===== src/rtl/pcie_phy_pkg.sv =====
// -----------------------------------------------------------------------------
// pcie_phy_pkg
// Shared definitions for the PCIe physical-layer receive datapath blocks:
// lane count, the unstriper output FSM state type, the legal contiguous lane
// masks, and the lane-select result type.
// No ports (package).
// -----------------------------------------------------------------------------
package pcie_phy_pkg;

    localparam int LANES = 4;

    typedef enum logic {
        ST_IDLE = 1'b0,   // no byte held on the output
        ST_SEND = 1'b1    // a byte is held on the output
    } unstripe_state_t;

    // Legal masks form a run of set bits that starts at lane 0.
    localparam logic [LANES-1:0] MASK_1LANE = 4'b0001;
    localparam logic [LANES-1:0] MASK_2LANE = 4'b0011;
    localparam logic [LANES-1:0] MASK_3LANE = 4'b0111;
    localparam logic [LANES-1:0] MASK_4LANE = 4'b1111;

    // Result of a lane search: whether a set lane was found and its index.
    typedef struct packed {
        logic       found;
        logic [1:0] idx;
    } lane_sel_t;

    function automatic logic is_legal_mask(input logic [LANES-1:0] mask);
        return (mask == MASK_1LANE) || (mask == MASK_2LANE) ||
               (mask == MASK_3LANE) || (mask == MASK_4LANE);
    endfunction

endpackage


===== src/rtl/byte_unstriping_4l_group_fifo.sv =====
// -----------------------------------------------------------------------------
// group_fifo
// Synchronous FIFO of DEPTH entries, DATA_W bits each, used to queue lane
// groups ({mask, lane3..lane0}) in front of the unstriper serializer.
// Exposes the head entry and the entry behind it so the consumer can move
// from one group to the next without a bubble.
//
// Ports:
//   clk           clock, all updates on posedge
//   rst_n         asynchronous active-low reset; clears pointers and count
//   i_push        write i_wdata (ignored when full)
//   i_wdata       entry to write
//   i_pop         drop the head entry (ignored when empty)
//   o_rdata       head entry
//   o_rdata_next  entry behind the head (valid when o_count >= 2)
//   o_full        count == DEPTH
//   o_empty       count == 0
//   o_count       number of stored entries, 0..DEPTH
// DEPTH must be a power of two and at least 2 so the pointers wrap naturally.
// -----------------------------------------------------------------------------
module group_fifo #(
    parameter int DATA_W = 36,
    parameter int DEPTH  = 2
) (
    input  logic                    clk,
    input  logic                    rst_n,
    input  logic                    i_push,
    input  logic [DATA_W-1:0]       i_wdata,
    input  logic                    i_pop,
    output logic [DATA_W-1:0]       o_rdata,
    output logic [DATA_W-1:0]       o_rdata_next,
    output logic                    o_full,
    output logic                    o_empty,
    output logic [$clog2(DEPTH):0]  o_count
);

    localparam int AW = $clog2(DEPTH);
    localparam int CW = AW + 1;

    logic [DATA_W-1:0] r_mem [DEPTH];
    logic [AW-1:0]     r_wr_ptr;
    logic [AW-1:0]     r_rd_ptr;
    logic [CW-1:0]     r_count;
    logic [AW-1:0]     w_rd_ptr_plus1;
    logic              w_do_push;
    logic              w_do_pop;

    assign o_full   = (r_count == CW'(DEPTH));
    assign o_empty  = (r_count == '0);
    assign o_count  = r_count;

    assign w_do_push = i_push && !o_full;
    assign w_do_pop  = i_pop  && !o_empty;

    assign w_rd_ptr_plus1 = r_rd_ptr + AW'(1);
    assign o_rdata        = r_mem[r_rd_ptr];
    assign o_rdata_next   = r_mem[w_rd_ptr_plus1];

    // NOTE: the storage array has no reset; only the pointers and count do,
    // and nothing reads an entry before it has been written.
    always_ff @(posedge clk) begin
        if (w_do_push) begin
            r_mem[r_wr_ptr] <= i_wdata;
        end
    end

    always_ff @(posedge clk or negedge rst_n) begin
        if (!rst_n) begin
            r_wr_ptr <= '0;
            r_rd_ptr <= '0;
            r_count  <= '0;
        end else begin
            if (w_do_push) r_wr_ptr <= r_wr_ptr + AW'(1);
            if (w_do_pop)  r_rd_ptr <= w_rd_ptr_plus1;
            r_count <= r_count + CW'(w_do_push) - CW'(w_do_pop);
        end
    end

endmodule


===== src/rtl/byte_unstriping_4l.sv =====
// -----------------------------------------------------------------------------
// byte_unstriping_4l
// Four-lane to single-byte unstriper for the PCIe PHY receive path. Lane
// groups (lane 0 earliest) are queued in a small group FIFO and the valid
// lanes are serialized in ascending lane order onto one byte stream with a
// valid/ready handshake. Invalid lanes are skipped.
//
// Ports:
//   clk         clock, all updates on posedge
//   reset       asynchronous active-low reset; clears all state
//   in0..in3    lane bytes, lane 0 first
//   lane_valid  per-lane qualifier; a group is offered when any bit is set
//   in_ready    group accepted on posedge with lane_valid != 0 && in_ready
//   data_out    serialized byte
//   valid_out   data_out holds a valid byte
//   out_ready   downstream takes the byte on posedge with valid_out
//   err_out     sticky non-contiguous-mask flag
//
// Build option: define UNSTRIPE_ERR_EN to drop non-contiguous masks (still
// handshaken) and raise err_out. Without it every non-zero mask is queued
// and err_out is tied 0.
// -----------------------------------------------------------------------------
module byte_unstriping_4l
    import pcie_phy_pkg::*;
#(
    parameter int WIDTH = 8,
    parameter int DEPTH = 2
) (
    input  logic               clk,
    input  logic               reset,
    input  logic [WIDTH-1:0]   in0,
    input  logic [WIDTH-1:0]   in1,
    input  logic [WIDTH-1:0]   in2,
    input  logic [WIDTH-1:0]   in3,
    input  logic [LANES-1:0]   lane_valid,
    output logic               in_ready,
    output logic [WIDTH-1:0]   data_out,
    output logic               valid_out,
    input  logic               out_ready,
    output logic               err_out
);

    localparam int ENTRY_W = WIDTH * LANES + LANES;
    localparam int CNT_W   = $clog2(DEPTH) + 1;

    // Lowest set lane of mask at or above lane index start (start may be 4).
    function automatic lane_sel_t find_lane(input logic [LANES-1:0] mask,
                                            input logic [2:0]       start);
        lane_sel_t sel;
        sel = '0;
        for (int i = LANES - 1; i >= 0; i--) begin
            if (mask[i] && (3'(i) >= start)) begin
                sel.found = 1'b1;
                sel.idx   = 2'(i);
            end
        end
        return sel;
    endfunction

    function automatic logic [WIDTH-1:0] lane_byte(input logic [ENTRY_W-1:0] entry,
                                                   input logic [1:0]         idx);
        return entry[int'(idx) * WIDTH +: WIDTH];
    endfunction

    function automatic logic [LANES-1:0] entry_mask(input logic [ENTRY_W-1:0] entry);
        return entry[ENTRY_W-1 -: LANES];
    endfunction

    // Registers
    unstripe_state_t  r_state;
    logic [1:0]       r_lane_ptr;
    logic [WIDTH-1:0] r_data_out;
    logic             r_valid_out;
    logic             r_in_ready;

    // Next-state and datapath wires
    unstripe_state_t  w_state_next;
    logic [1:0]       w_lane_ptr_next;
    logic [WIDTH-1:0] w_data_next;
    logic             w_valid_next;
    logic             w_pop;
    logic             w_push;
    logic             w_accept;
    logic [ENTRY_W-1:0] w_wdata;
    logic [ENTRY_W-1:0] w_head;
    logic [ENTRY_W-1:0] w_fifo_next;
    logic [ENTRY_W-1:0] w_next_entry;
    logic             w_next_avail;
    logic             w_fifo_full;
    logic             w_fifo_empty;
    logic [CNT_W-1:0] w_fifo_count;
    logic [CNT_W-1:0] w_count_next;
    lane_sel_t        w_head_low;
    lane_sel_t        w_head_above;
    lane_sel_t        w_next_low;

    // Input side
    assign w_wdata  = {lane_valid, in3, in2, in1, in0};
    assign w_accept = (lane_valid != '0) && r_in_ready && !w_fifo_full;

`ifdef UNSTRIPE_ERR_EN
    logic w_mask_legal;
    logic r_err;

    assign w_mask_legal = is_legal_mask(lane_valid);
    // An illegal group is handshaken so the upstream is not stalled, but dropped.
    assign w_push       = w_accept && w_mask_legal;

    always_ff @(posedge clk or negedge reset) begin
        if (!reset) begin
            r_err <= 1'b0;
        end else if (w_accept && !w_mask_legal) begin
            r_err <= 1'b1;
        end
    end

    assign err_out = r_err;
`else
    assign w_push  = w_accept;
    assign err_out = 1'b0;
`endif

    group_fifo #(
        .DATA_W (ENTRY_W),
        .DEPTH  (DEPTH)
    ) u_group_fifo (
        .clk          (clk),
        .rst_n        (reset),
        .i_push       (w_push),
        .i_wdata      (w_wdata),
        .i_pop        (w_pop),
        .o_rdata      (w_head),
        .o_rdata_next (w_fifo_next),
        .o_full       (w_fifo_full),
        .o_empty      (w_fifo_empty),
        .o_count      (w_fifo_count)
    );

    // Lane selection. When the head is popped, the following group comes from
    // the FIFO if it already holds one, otherwise from a push in this same
    // cycle, so consecutive groups stream without a gap.
    assign w_next_avail = (w_fifo_count >= CNT_W'(2)) ||
                          (w_push && (w_fifo_count == CNT_W'(1)));
    assign w_next_entry = (w_fifo_count >= CNT_W'(2)) ? w_fifo_next : w_wdata;

    assign w_head_low   = find_lane(entry_mask(w_head), 3'd0);
    assign w_head_above = find_lane(entry_mask(w_head), {1'b0, r_lane_ptr} + 3'd1);
    assign w_next_low   = find_lane(entry_mask(w_next_entry), 3'd0);

    assign w_count_next = w_fifo_count + CNT_W'(w_push) - CNT_W'(w_pop);

    // State register
    // NOTE: sequential state uses non-blocking assignments so every register
    // samples the pre-edge values of the others.
    always_ff @(posedge clk or negedge reset) begin
        if (!reset) begin
            r_state     <= ST_IDLE;
            r_lane_ptr  <= '0;
            r_data_out  <= '0;
            r_valid_out <= 1'b0;
            r_in_ready  <= 1'b0;
        end else begin
            r_state     <= w_state_next;
            r_lane_ptr  <= w_lane_ptr_next;
            r_data_out  <= w_data_next;
            r_valid_out <= w_valid_next;
            r_in_ready  <= (w_count_next != CNT_W'(DEPTH));
        end
    end

    // Next-state logic
    always_comb begin
        // NOTE: every output of this block gets a default first so no path
        // leaves one unassigned and infers a latch.
        w_state_next    = r_state;
        w_lane_ptr_next = r_lane_ptr;
        w_data_next     = r_data_out;
        w_valid_next    = r_valid_out;
        w_pop           = 1'b0;

        case (r_state)
            ST_IDLE: begin
                // Queued masks are never zero, so a lowest lane always exists.
                if (!w_fifo_empty) begin
                    w_lane_ptr_next = w_head_low.idx;
                    w_data_next     = lane_byte(w_head, w_head_low.idx);
                    w_valid_next    = 1'b1;
                    w_state_next    = ST_SEND;
                end
            end

            ST_SEND: begin
                if (out_ready) begin
                    if (w_head_above.found) begin
                        w_lane_ptr_next = w_head_above.idx;
                        w_data_next     = lane_byte(w_head, w_head_above.idx);
                    end else begin
                        w_pop = 1'b1;
                        if (w_next_avail) begin
                            w_lane_ptr_next = w_next_low.idx;
                            w_data_next     = lane_byte(w_next_entry, w_next_low.idx);
                        end else begin
                            w_lane_ptr_next = '0;
                            w_valid_next    = 1'b0;
                            w_state_next    = ST_IDLE;
                        end
                    end
                end
            end

            default: begin
                w_state_next = ST_IDLE;
                w_valid_next = 1'b0;
            end
        endcase
    end

    // Outputs
    always_comb begin
        in_ready  = r_in_ready;
        data_out  = r_data_out;
        valid_out = r_valid_out;
    end

endmodule


===== config.mk =====
export PLATFORM = ihp-sg13g2
export DESIGN_NAME = byte_unstriping_4l
export DESIGN_NICKNAME = d
export VERILOG_FILES = /design/src/rtl/pcie_phy_pkg.sv /design/src/rtl/byte_unstriping_4l_group_fifo.sv /design/src/rtl/byte_unstriping_4l.sv
export SDC_FILE = /design/constraint.sdc
export NUM_CORES = 1
export LEC_CHECK = 0
export BUFFER_PORTS_ARGS = -buffer_cell sg13g2_buf_2
export CORE_AREA = 18 18 167 170
export CTS_CLUSTER_SIZE = 4
export DETAILED_ROUTE_END_ITERATION = 6
export DIE_AREA = 0 0 185 188
export PLACE_DENSITY_LB_ADDON = 0.1
export SYNTH_ARGS = -nofsm -noshare
export SYNTH_HDL_FRONTEND = slang
export SYNTH_SLANG_ARGS = --single-unit

===== constraint.sdc =====
create_clock -name clk -period 1.7 [get_ports clk]
set_input_delay 0.17 -clock clk [delete_from_list [all_inputs] [get_ports clk]]
set_output_delay 0.17 -clock clk [all_outputs]
set_load 0.03 [all_outputs]

==> results of run 1 <==
logic make-up (layout without fill, tap and decap cells):
| logic type | after synthesis | after routing | synth area share, % |
|---|---|---|---|
| and+or+nand+nor | 172 | 172 | 13.81 |
| muxes | 142 | 142 | 29.37 |
| AOI/OAI and AO/OA | 119 | 119 | 11.42 |
| DFF | 89 | 89 | 40.08 |
| buffers and inverters | 59 | 167 | 4.920 |
| other | 2 | 73 | 0.1334 |
| xor gates and xnor gates | 2 | 2 | 0.2669 |
cell type report:
type / count / area [um^2] / area share, %
Clock buffer: 17 / 749.3 / 5.794
Sequential cell: 89 / 4362 / 33.73
Tie cell: 73 / 529.8 / 4.097
Inverter: 11 / 61.69 / 0.4770
Clock inverter: 7 / 38.10 / 0.2946
Timing Repair Buffer: 132 / 1208 / 9.343
Multi-Input combinational cell: 435 / 5984 / 46.27
stage by stage:
stage               area [um^2]  cells  util (%)  setup TNS [ns]
finish                    12930    764     59.15               0
global placement          12090    738     55.28               0
global route              12930    764     59.15               0
CTS                       12880    762     58.91               0
detailed placement        12090    738     55.28        -0.05765
floorplan                 11390    656         -               0
state kept, by name (all words and copies together), names as in the netlist:
name and cells:
data_out 8, valid_out 1, in_ready 1, u_group_fifo.r_rd_ptr 1
u_group_fifo.r_wr_ptr 1, r_state 1, u_group_fifo.o_count 2, u_group_fifo.r_mem 72
r_lane_ptr 2
metal layers:
layer,track usage [%],vias to the layer above
Metal1,-,2534
Metal3,16.12,150
Metal4,0.2766,0
Metal2,21.68,2349
Metal5,0,-
what timing repair did:
item,4_1_cts,5_1_grt
cloned,0,0
pin swaps,0,4
endpoints found under the setup margin,4,16
setup buffers,0,2
resized for setup,3,10
placed cells by master (no fill, tap or decap), drive strengths merged, types with 6 or more instances in the layout:
master,synthesis,routed
a21o,8,8
a21oi,35,35
a221oi,16,16
a22oi,17,17
and2,17,17
buf,48,149
dfrbpq,89,89
inv,11,18
mux2,111,111
mux4,31,31
nand2,21,21
nand2b,22,22
nand3,14,14
nor2,57,57
nor2b,14,14
o21ai,43,43
or2,6,6
tiehi,1,72
path summary, 6_finish.rpt:
kind | startpoint | end | cells past startpoint
hold / removal | reset | r_lane_ptr[1] | 1
min in group clk | in2[4] | u_group_fifo.r_mem[0][20] | 2
max in group asynchronous | reset | u_group_fifo.o_count[1] | 2
setup reg to reg | u_group_fifo.r_rd_ptr | data_out[0] | 9
hold reg to reg | valid_out | valid_out | 2
setup / recovery | u_group_fifo.r_rd_ptr | data_out[0] | 9
==> impl_metrics.csv, run 1 <==
group,metric,value,unit
sta,fin_crit_sh,95.86,%
logic_synthesis,synth_top_area_share,40.08,%
sta,finClkSkew,0.004189,ns
logic_synthesis,synth_ff_type,"dfrbpq_1",
worst_setup_path,required,1.87,ns
logic_synthesis,ys_warn_count,1,
sta,clock.fmax,613.7,MHz
global_route,antenna_found_initial,0,
drt,wirelength,24060,um
global_route,grt_max_degree,17,
clock_network,cts_tree,"done",
sta,layout_min_cycle_time,1.630,ns
place,dp_slack,-0.03553,ns
drt,drt_iter0_drc,349,
clock_network,insertion_delay,0.30,ns
drt,drt_pass1_iterations,5,
sta,timing.final.ws_setup,0.07043,ns
logic_synthesis,synthTopCellsByArea,"dfrbpq_1, mux2_1, mux4_1",
worst_setup_path,crit_path_frequent_cell,"mux2_1",
sta,drv_fanout,1,
drt,top_layer,"Metal4",
floorplan,dieWidth,185,um
floorplan,dieHeight,188,um
cells_and_area,drive_gt1_share,14.53,%
sta,fin_hold_ws,0.06951,ns
worst_setup_path,crit_fanout,8,
worst_setup_path,cp-start-kind,"flop",
clock_network,clkTransAtPathRegs,0.03,ns
clock_network,cts-root-buf,"buf_8",
floorplan,ioPinCount,50,
worst_setup_path,crit_buf_inv,1,
logic_synthesis,synth_common_cells,"mux2_1, dfrbpq_1, nor2_1, o21ai_1, a21oi_1",
floorplan,n_tap_cell,0,
sta,max_slew_margin,88.69,%
logic_synthesis,yosys.area.top_type,"dfrbpq_1",
status,violations,"fanout limit",
floorplan,dieArea,0.03478,mm^2
logic_synthesis,syn_area,0.01088,mm^2
sta,setup_viol,0,
cells_and_area,fin_nets,798,
sta,hold_viol,0,
logic_synthesis,ys_seq_area_share,40.08,%
clock_network,cts.sinks,89,
drt,wl_per_cell,31.49,um
worst_setup_path,slowest_stage,"dfrbpq_2",
drt,metal2Wirelength,11920,um
drt,postRouteAntennaNets,0,
logic_synthesis,ys_ff_latch,89,
worst_setup_path,crit_type,"reg2reg",
drt,via_per_inst,6.588,
place,gp_congestion,0.4793,
clock_network,cts-hold-fix-buffers,0,
sta,maxSlewViolCount,0,
floorplan,row_count,39,
hold_path,holdCritPathClass,"in2async",
worst_setup_path,crit_chain,"mux2_1 -> a21oi_2 -> a21o_1 -> nand2_2 -> buf_8 -> mux2_1 -> mux4_1 -> nand3_1 -> a221oi_1",
floorplan,initial_utilization,49.76,%
drt,wl_metal3,11180,um
global_route,grtUsageTotal,9.395,%
global_route,gr-total-overflow,0,
sta,rsz0062_at_grt,"false",
worst_setup_path,end_kind,"flop",
logic_synthesis,ys_types,37,
drt,dr_wl_metal4,957,um
cells_and_area,diodes,0,
clock_network,htreeDepth,4,
status,outcome,"complete, but fails checks",
drt,num_vias,5033,
worst_setup_path,r2r_setup_slack,0.07,ns
sta,worst_pin_slew,0.2835,ns
drt,drc,0,
logic_synthesis,synthCells,585,
worst_setup_path,crit_arrival,1.80,ns
clock_network,cts-buffers-inserted,17,
logic_synthesis,postSynthAreaPerCell,18.60,um^2
logic_synthesis,synth_most_common_cell,"mux2_1",
cells_and_area,area_growth_syn_to_layout,18.88,%
cells_and_area,fill_cells,1167,
run,cap_violations,0,
floorplan,coreArea,0.02187,mm^2
global_route,grt_pass1_wl,36840,um
place,port_buffers,48,
worst_setup_path,crit_path_max_incr_delay,0.24,ns
place,hpwlAfterDp,18910,um
worst_setup_path,critical_path.top_delay_family,"multiplexers",
global_route,grt_pass1_vias,5259,
clock_network,cts.path.max_buffers,2,
Power of run 1 is left out: the tool's default activity adds up to more than one toggle a clock period on the data nets, which glitch-free logic cannot reach.
==> inputs of run 2 (changes only) <==
- CORE_AREA: 18 18 167 170 -> 18 18 165 168
- DIE_AREA: 0 0 185 188 -> 0 0 183 186
- REMOVE_ABC_BUFFERS: not set -> 1
- SYNTH_HIERARCHICAL: not set -> 1
- clock period: 1.7 -> 1.4 ns (I/O delays scaled with it)
==> impl_metrics.csv, run 2 <==
group,metric,value,unit
status,outcome,"complete, but fails checks",
status,violations,"fanout limit, setup timing",
cells_and_area,multi_input_area,0.005498,mm^2
hold_path,holdCritPathClass,"in2reg",
logic_synthesis,ys_seq_area_share,41.41,%
worst_setup_path,cp-start-kind,"flop",
global_route,antenna_found_initial,0,
clock_network,cts-buffers-inserted,17,
sta,finClkSkew,0.01603,ns
drt,drt_iter0_drc,211,
floorplan,ioPinCount,50,
place,hpwlAfterDp,16920,um
sta,worst_pin_slew,0.3403,ns
drt,wl_metal3,10260,um
drt,drt_pass1_iterations,4,
logic_synthesis,synth_top_area_share,41.41,%
logic_synthesis,syn_area,0.01053,mm^2
cells_and_area,largest_reg_flops,72,
floorplan,n_tap_cell,0,
place,port_buffers,48,
sta,setup_viol,11,
worst_setup_path,reg2reg_from,"u_group_fifo/r_rd_ptr",
hold_path,hp-start,"in1[6]",
drt,metal2Wirelength,10890,um
cells_and_area,area_growth_syn_to_layout,22.48,%
sta,rsz0062_at_grt,"true",
floorplan,row_count,39,
sta,timing.final.ws_setup,-0.06743,ns
clock_network,cts-root-buf,"buf_8",
clock_network,htreeDepth,4,
drt,postRouteAntennaNets,0,
clock_network,cts_tree,"done",
sta,maxSlewViolCount,0,
sta,max_slew_margin,86.43,%
logic_synthesis,synth_most_common_cell,"mux2_1",
cells_and_area,final_common_cell,"mux2_1",
logic_synthesis,ys_types,36,
cells_and_area,registers.top_by_ff_count,"u_group_fifo/r_mem",
clock_network,cts.path.max_buffers,2,
clock_network,insertion_delay,0.31,ns
drt,dr_wl_metal4,795,um
logic_synthesis,ys_ff_latch,89,
drt,via_per_inst,6.196,
logic_synthesis,synthCells,546,
global_route,grt_pass1_wl,33720,um
floorplan,coreArea,0.02158,mm^2
global_route,grt_pass1_vias,4990,
floorplan,dieWidth,183,um
drt,num_vias,4734,
worst_setup_path,required,1.54,ns
run,cap_violations,0,
worst_setup_path,end_kind,"flop",
clock_network,clkTransAtPathRegs,0.03,ns
drt,wl_per_cell,28.72,um
logic_synthesis,synth_common_cells,"mux2_1, dfrbpq_1, o21ai_1, nand2_1",
place,gp_congestion,0.4732,
drt,top_layer,"Metal5",
worst_setup_path,crit_fanout,8,
sta,fin_crit_sh,104.8,%
floorplan,initial_utilization,48.79,%
cells_and_area,diodes,0,
cells_and_area,seq_area,0.004362,mm^2
cells_and_area,fill_cells,1126,
logic_synthesis,synth_ff_type,"dfrbpq_1",
sta,hold_viol,0,
sta,clock.fmax,681.5,MHz
sta,layout_min_cycle_time,1.467,ns
clock_network,cts.sinks,89,
worst_setup_path,cp-startpoint,"u_group_fifo/r_rd_ptr",
sta,fin_hold_ws,0.04370,ns
global_route,grt_max_degree,17,
global_route,grtUsageTotal,8.832,%
worst_setup_path,crit_type,"reg2reg",
drt,drc,0,
cells_and_area,final_cell_mix,"mux2_1, dfrbpq_1, tiehi, buf_2, buf_1",
global_route,gr-total-overflow,0,
floorplan,dieHeight,186,um
worst_setup_path,crit_arrival,1.61,ns
drt,wirelength,21940,um
cells_and_area,fin_nets,798,
logic_synthesis,yosys.area.top_type,"dfrbpq_1",
sta,drv_fanout,1,
floorplan,dieArea,0.03404,mm^2
logic_synthesis,postSynthAreaPerCell,19.29,um^2
cells_and_area,drive_gt1_share,18.85,%
logic_synthesis,synthTopCellsByArea,"dfrbpq_1, mux2_1, o21ai_1",
logic_synthesis,ys_warn_count,4,
## run 2: changes by cell type after synthesis, moves of 8 or more
| cell | delta |
|---|---|
| mux2_1 | +40 |
| nor2_1 | -37 |
| mux4_1 | -26 |
| a21oi_1 | -17 |
| buf_1 | -11 |
| buf_2 | -10 |
| nand2b_1 | -10 |
| inv_1 | +9 |
| or3_1 | +8 |
## run 2: through the flow
| stage | TNS (ns) | instances | setup WS (ns) | util [%] | instance area [um^2] |
|---|---|---|---|---|---|
| global placement | -0.1555 | 729 | -0.03957 | 55.04 | 11880 |
| CTS | -0.2072 | 754 | -0.06124 | 58.99 | 12730 |
| floorplan | -91.40 | 585 | -1.314 | - | 10450 |
| detailed placement | -0.7757 | 729 | -0.1327 | 55.04 | 11880 |
| finish | -0.3067 | 764 | -0.06743 | 59.76 | 12900 |
| global route | -1.717 | 764 | -0.1729 | 59.76 | 12900 |
## run 2: kinds of logic (layout without fill, tap and decap cells)
group                  count (synthesis)  after routing  synth area share, %
AND/OR/NAND/NOR                      142            142                12.65
flip-flops                            89             89                41.41
XOR/XNOR                               2              2               0.2757
AO/OA/AOI/OAI                         97             97                9.729
other                                  2             73               0.1378
buffers and inverters                 51            198                6.651
multiplexers                         163            163                29.15
## run 2: area by class of cell
type	instances	share of cell area, %
Multi-Input combinational cell	404	42.62
Sequential cell	89	33.82
Timing Repair Buffer	155	12.52
Clock buffer	17	5.810
Tie cell	73	4.107
Inverter	19	0.8299
Clock inverter	7	0.2954
## run 2: path summary, 6_finish.rpt
kind | end | slack [ns] | cells after the start
min in group asynchronous | u_group_fifo/r_rd_ptr | 0.10 | 1
hold reg to reg | data_out[4] | 0.30 | 2
hold / removal | u_group_fifo/r_mem[0][14] | 0.04 | 2
max in group asynchronous | data_out[2] | 0.91 | 2
setup reg to reg | data_out[5] | -0.07 | 9
setup / recovery | data_out[5] | -0.07 | 9
## run 2: per-layer routing
layer,track usage (%),vias up
Metal1,-,2426
Metal4,0.4850,2
Metal2,20.98,2166
Metal5,0,-
Metal3,14.67,140
## run 2: timing repair
| item | in CTS | in global routing |
|---|---|---|
| setup endpoints to repair | 12 | 42 |
| hold endpoints to repair | 0 | 2 |
| pin swaps | 13 | 17 |
| hold buffers | 0 | 2 |
| setup buffers | 3 | 8 |
| resized for setup | 16 | 17 |
## run 2: critical path, cell delays in order (launching register included)
cell	delay (ns)
dfrbpq_2	0.25
mux2_2	0.23
nor2b_1	0.08
o21ai_1	0.09
buf_2	0.11
nand3b_1	0.13
buf_2	0.16
nand4_1	0.07
a221oi_1	0.05
a221oi_1	0.12
Power of run 2 is left out for the same reason.
==> inputs of run 3 (changes only) <==
- PLACE_DENSITY: not set -> 0.71
- PLACE_DENSITY_LB_ADDON: 0.1 -> not set
==> impl_metrics.csv, run 3 (synthesized netlist as in run 2, its figures left out) <==
group,metric,value,unit
hold_path,holdPathEnd,"u_group_fifo/r_mem[1][20]",
worst_setup_path,cp-startpoint,"u_group_fifo/r_rd_ptr",
worst_setup_path,r2r_end,"data_out[0]",
drt,dr_wl_metal4,1081,um
drt,num_vias,4860,
floorplan,dieHeight,186,um
worst_setup_path,crit_path_max_incr_delay,0.24,ns
sta,max_slew_margin,85.62,%
clock_network,htreeDepth,4,
global_route,grt_pass1_vias,4958,
cells_and_area,final_common_cell,"mux2_1",
drt,metal2Wirelength,11010,um
floorplan,initial_utilization,48.79,%
sta,hold_viol,0,
drt,postRouteAntennaNets,0,
cells_and_area,final_core_util,59.73,%
hold_path,hp-start,"in2[4]",
sta,drv_fanout,1,
floorplan,row_count,39,
sta,worst_pin_slew,0.3606,ns
cells_and_area,seq_area,0.004362,mm^2
worst_setup_path,r2r_setup_slack,-0.1,ns
worst_setup_path,required,1.58,ns
sta,finClkSkew,0.009880,ns
sta,rsz0062_at_grt,"true",
worst_setup_path,crit_arrival,1.67,ns
floorplan,dieWidth,183,um
global_route,antenna_found_initial,0,
global_route,grt_max_degree,17,
global_route,gr-total-overflow,0,
floorplan,n_tap_cell,0,
floorplan,coreArea,0.02158,mm^2
clock_network,cts.sinks,89,
cells_and_area,registers.top_by_ff_count,"u_group_fifo/r_mem",
global_route,grtUsageTotal,8.757,%
clock_network,cts-buffers-inserted,17,
cells_and_area,fin_nets,810,
place,hpwlAfterDp,16470,um
sta,setup_viol,11,
clock_network,insertion_delay,0.30,ns
sta,maxSlewViolCount,0,
sta,finalSetupTns,-0.6470,ns
place,port_buffers,48,
cells_and_area,multi_input_area,0.005507,mm^2
worst_setup_path,crit_type,"reg2reg",
hold_path,holdCritPathClass,"in2reg",
drt,via_per_inst,6.263,
drt,drc,0,
place,placed_cells,737,
cells_and_area,final_cell_mix,"mux2_1, dfrbpq_1, buf_2, tiehi, buf_1",
cells_and_area,area_growth_syn_to_layout,22.42,%
cells_and_area,largest_reg_flops,72,
floorplan,dieArea,0.03404,mm^2
global_route,grt_pass1_wl,33630,um
worst_setup_path,crit_chain,"mux2_1 -> nor2b_1 -> o21ai_1 -> buf_2 -> nand3b_1 -> buf_2 -> nand2_2 -> buf_1 -> or3_1 -> o21ai_1",
worst_setup_path,r2r_cells,10,
place,gp_congestion,0.4850,
clock_network,cts-root-buf,"buf_8",
cells_and_area,final_cells,776,
cells_and_area,drive_gt1_share,19.20,%
drt,wl_per_cell,27.71,um
worst_setup_path,reg2reg_from,"u_group_fifo/r_rd_ptr",
hold_path,hold_depth,2,
place,dpl-instance-area,0.01188,mm^2
run,cap_violations,0,
floorplan,ioPinCount,50,
worst_setup_path,slowest_stage,"dfrbpq_2",
drt,drt_pass1_iterations,4,
sta,fin_crit_sh,106.8,%
clock_network,cts-hold-fix-buffers,0,
worst_setup_path,crit_buf_inv,3,
sta,layout_min_cycle_time,1.495,ns
worst_setup_path,cp-start-kind,"flop",
cells_and_area,final_cell_area,0.01289,mm^2
status,outcome,"complete, but fails checks",
status,violations,"fanout limit, setup timing",
worst_setup_path,crit_fanout,8,
clock_network,cts.path.max_buffers,2,
drt,wl_metal3,9353,um
worst_setup_path,end_kind,"flop",
cells_and_area,diodes,0,
cells_and_area,fill_cells,1096,
drt,wirelength,21500,um
clock_network,cts_tree,"done",
clock_network,clkTransAtPathRegs,0.03,ns
worst_setup_path,critical_path.top_delay_family,"simple AND/OR/NAND/NOR gates",
sta,timing.final.ws_setup,-0.09520,ns
drt,drt_iter0_drc,320,
sta,clock.fmax,668.8,MHz
[run 3: repair_timing]
item,in CTS,in global routing
pin swaps,13,8
endpoints found under the setup margin,14,16
endpoints found under the hold margin,0,0
cloned,0,0
resized for setup,18,15
setup buffers,7,8
[run 3: cell type report]
type | instances | area share, %
Inverter | 19 | 0.8163
Timing Repair Buffer | 167 | 12.41
Clock inverter | 7 | 0.2956
Clock buffer | 17 | 5.813
Sequential cell | 89 | 33.84
Tie cell | 73 | 4.110
Multi-Input combinational cell | 404 | 42.72
[run 3: per-stage QoR]
step	hold slack, ns	setup WS [ns]
floorplan	0.2370	-1.314
global placement	0.2850	-0.09566
detailed placement	0.2908	-0.1587
CTS	0.02465	-0.02472
global route	0.006867	-0.1759
finish	0.04767	-0.09520
[run 3: worst max-delay path by stage]
stage                             end  slack [ns]  cells after the start
after floorplan           data_out[4]       -1.31                      7
after global placement    data_out[5]        -0.1                      7
after detailed placement  data_out[4]       -0.16                      8
after CTS                 data_out[5]       -0.02                     10
after global routing      data_out[0]       -0.18                     10
final                     data_out[0]        -0.1                     10
[run 3: metal layers]
| metal | global-route usage, % | vias up | share of wire (%) |
|---|---|---|---|
| Metal1 | - | 2456 | - |
| Metal2 | 22.46 | 2231 | 51 |
| Metal3 | 13.55 | 169 | 44 |
| Metal4 | 0.1482 | 4 | 5.0 |
| Metal5 | 0 | - | 0.27 |
Power of run 3 is left out for the same reason.
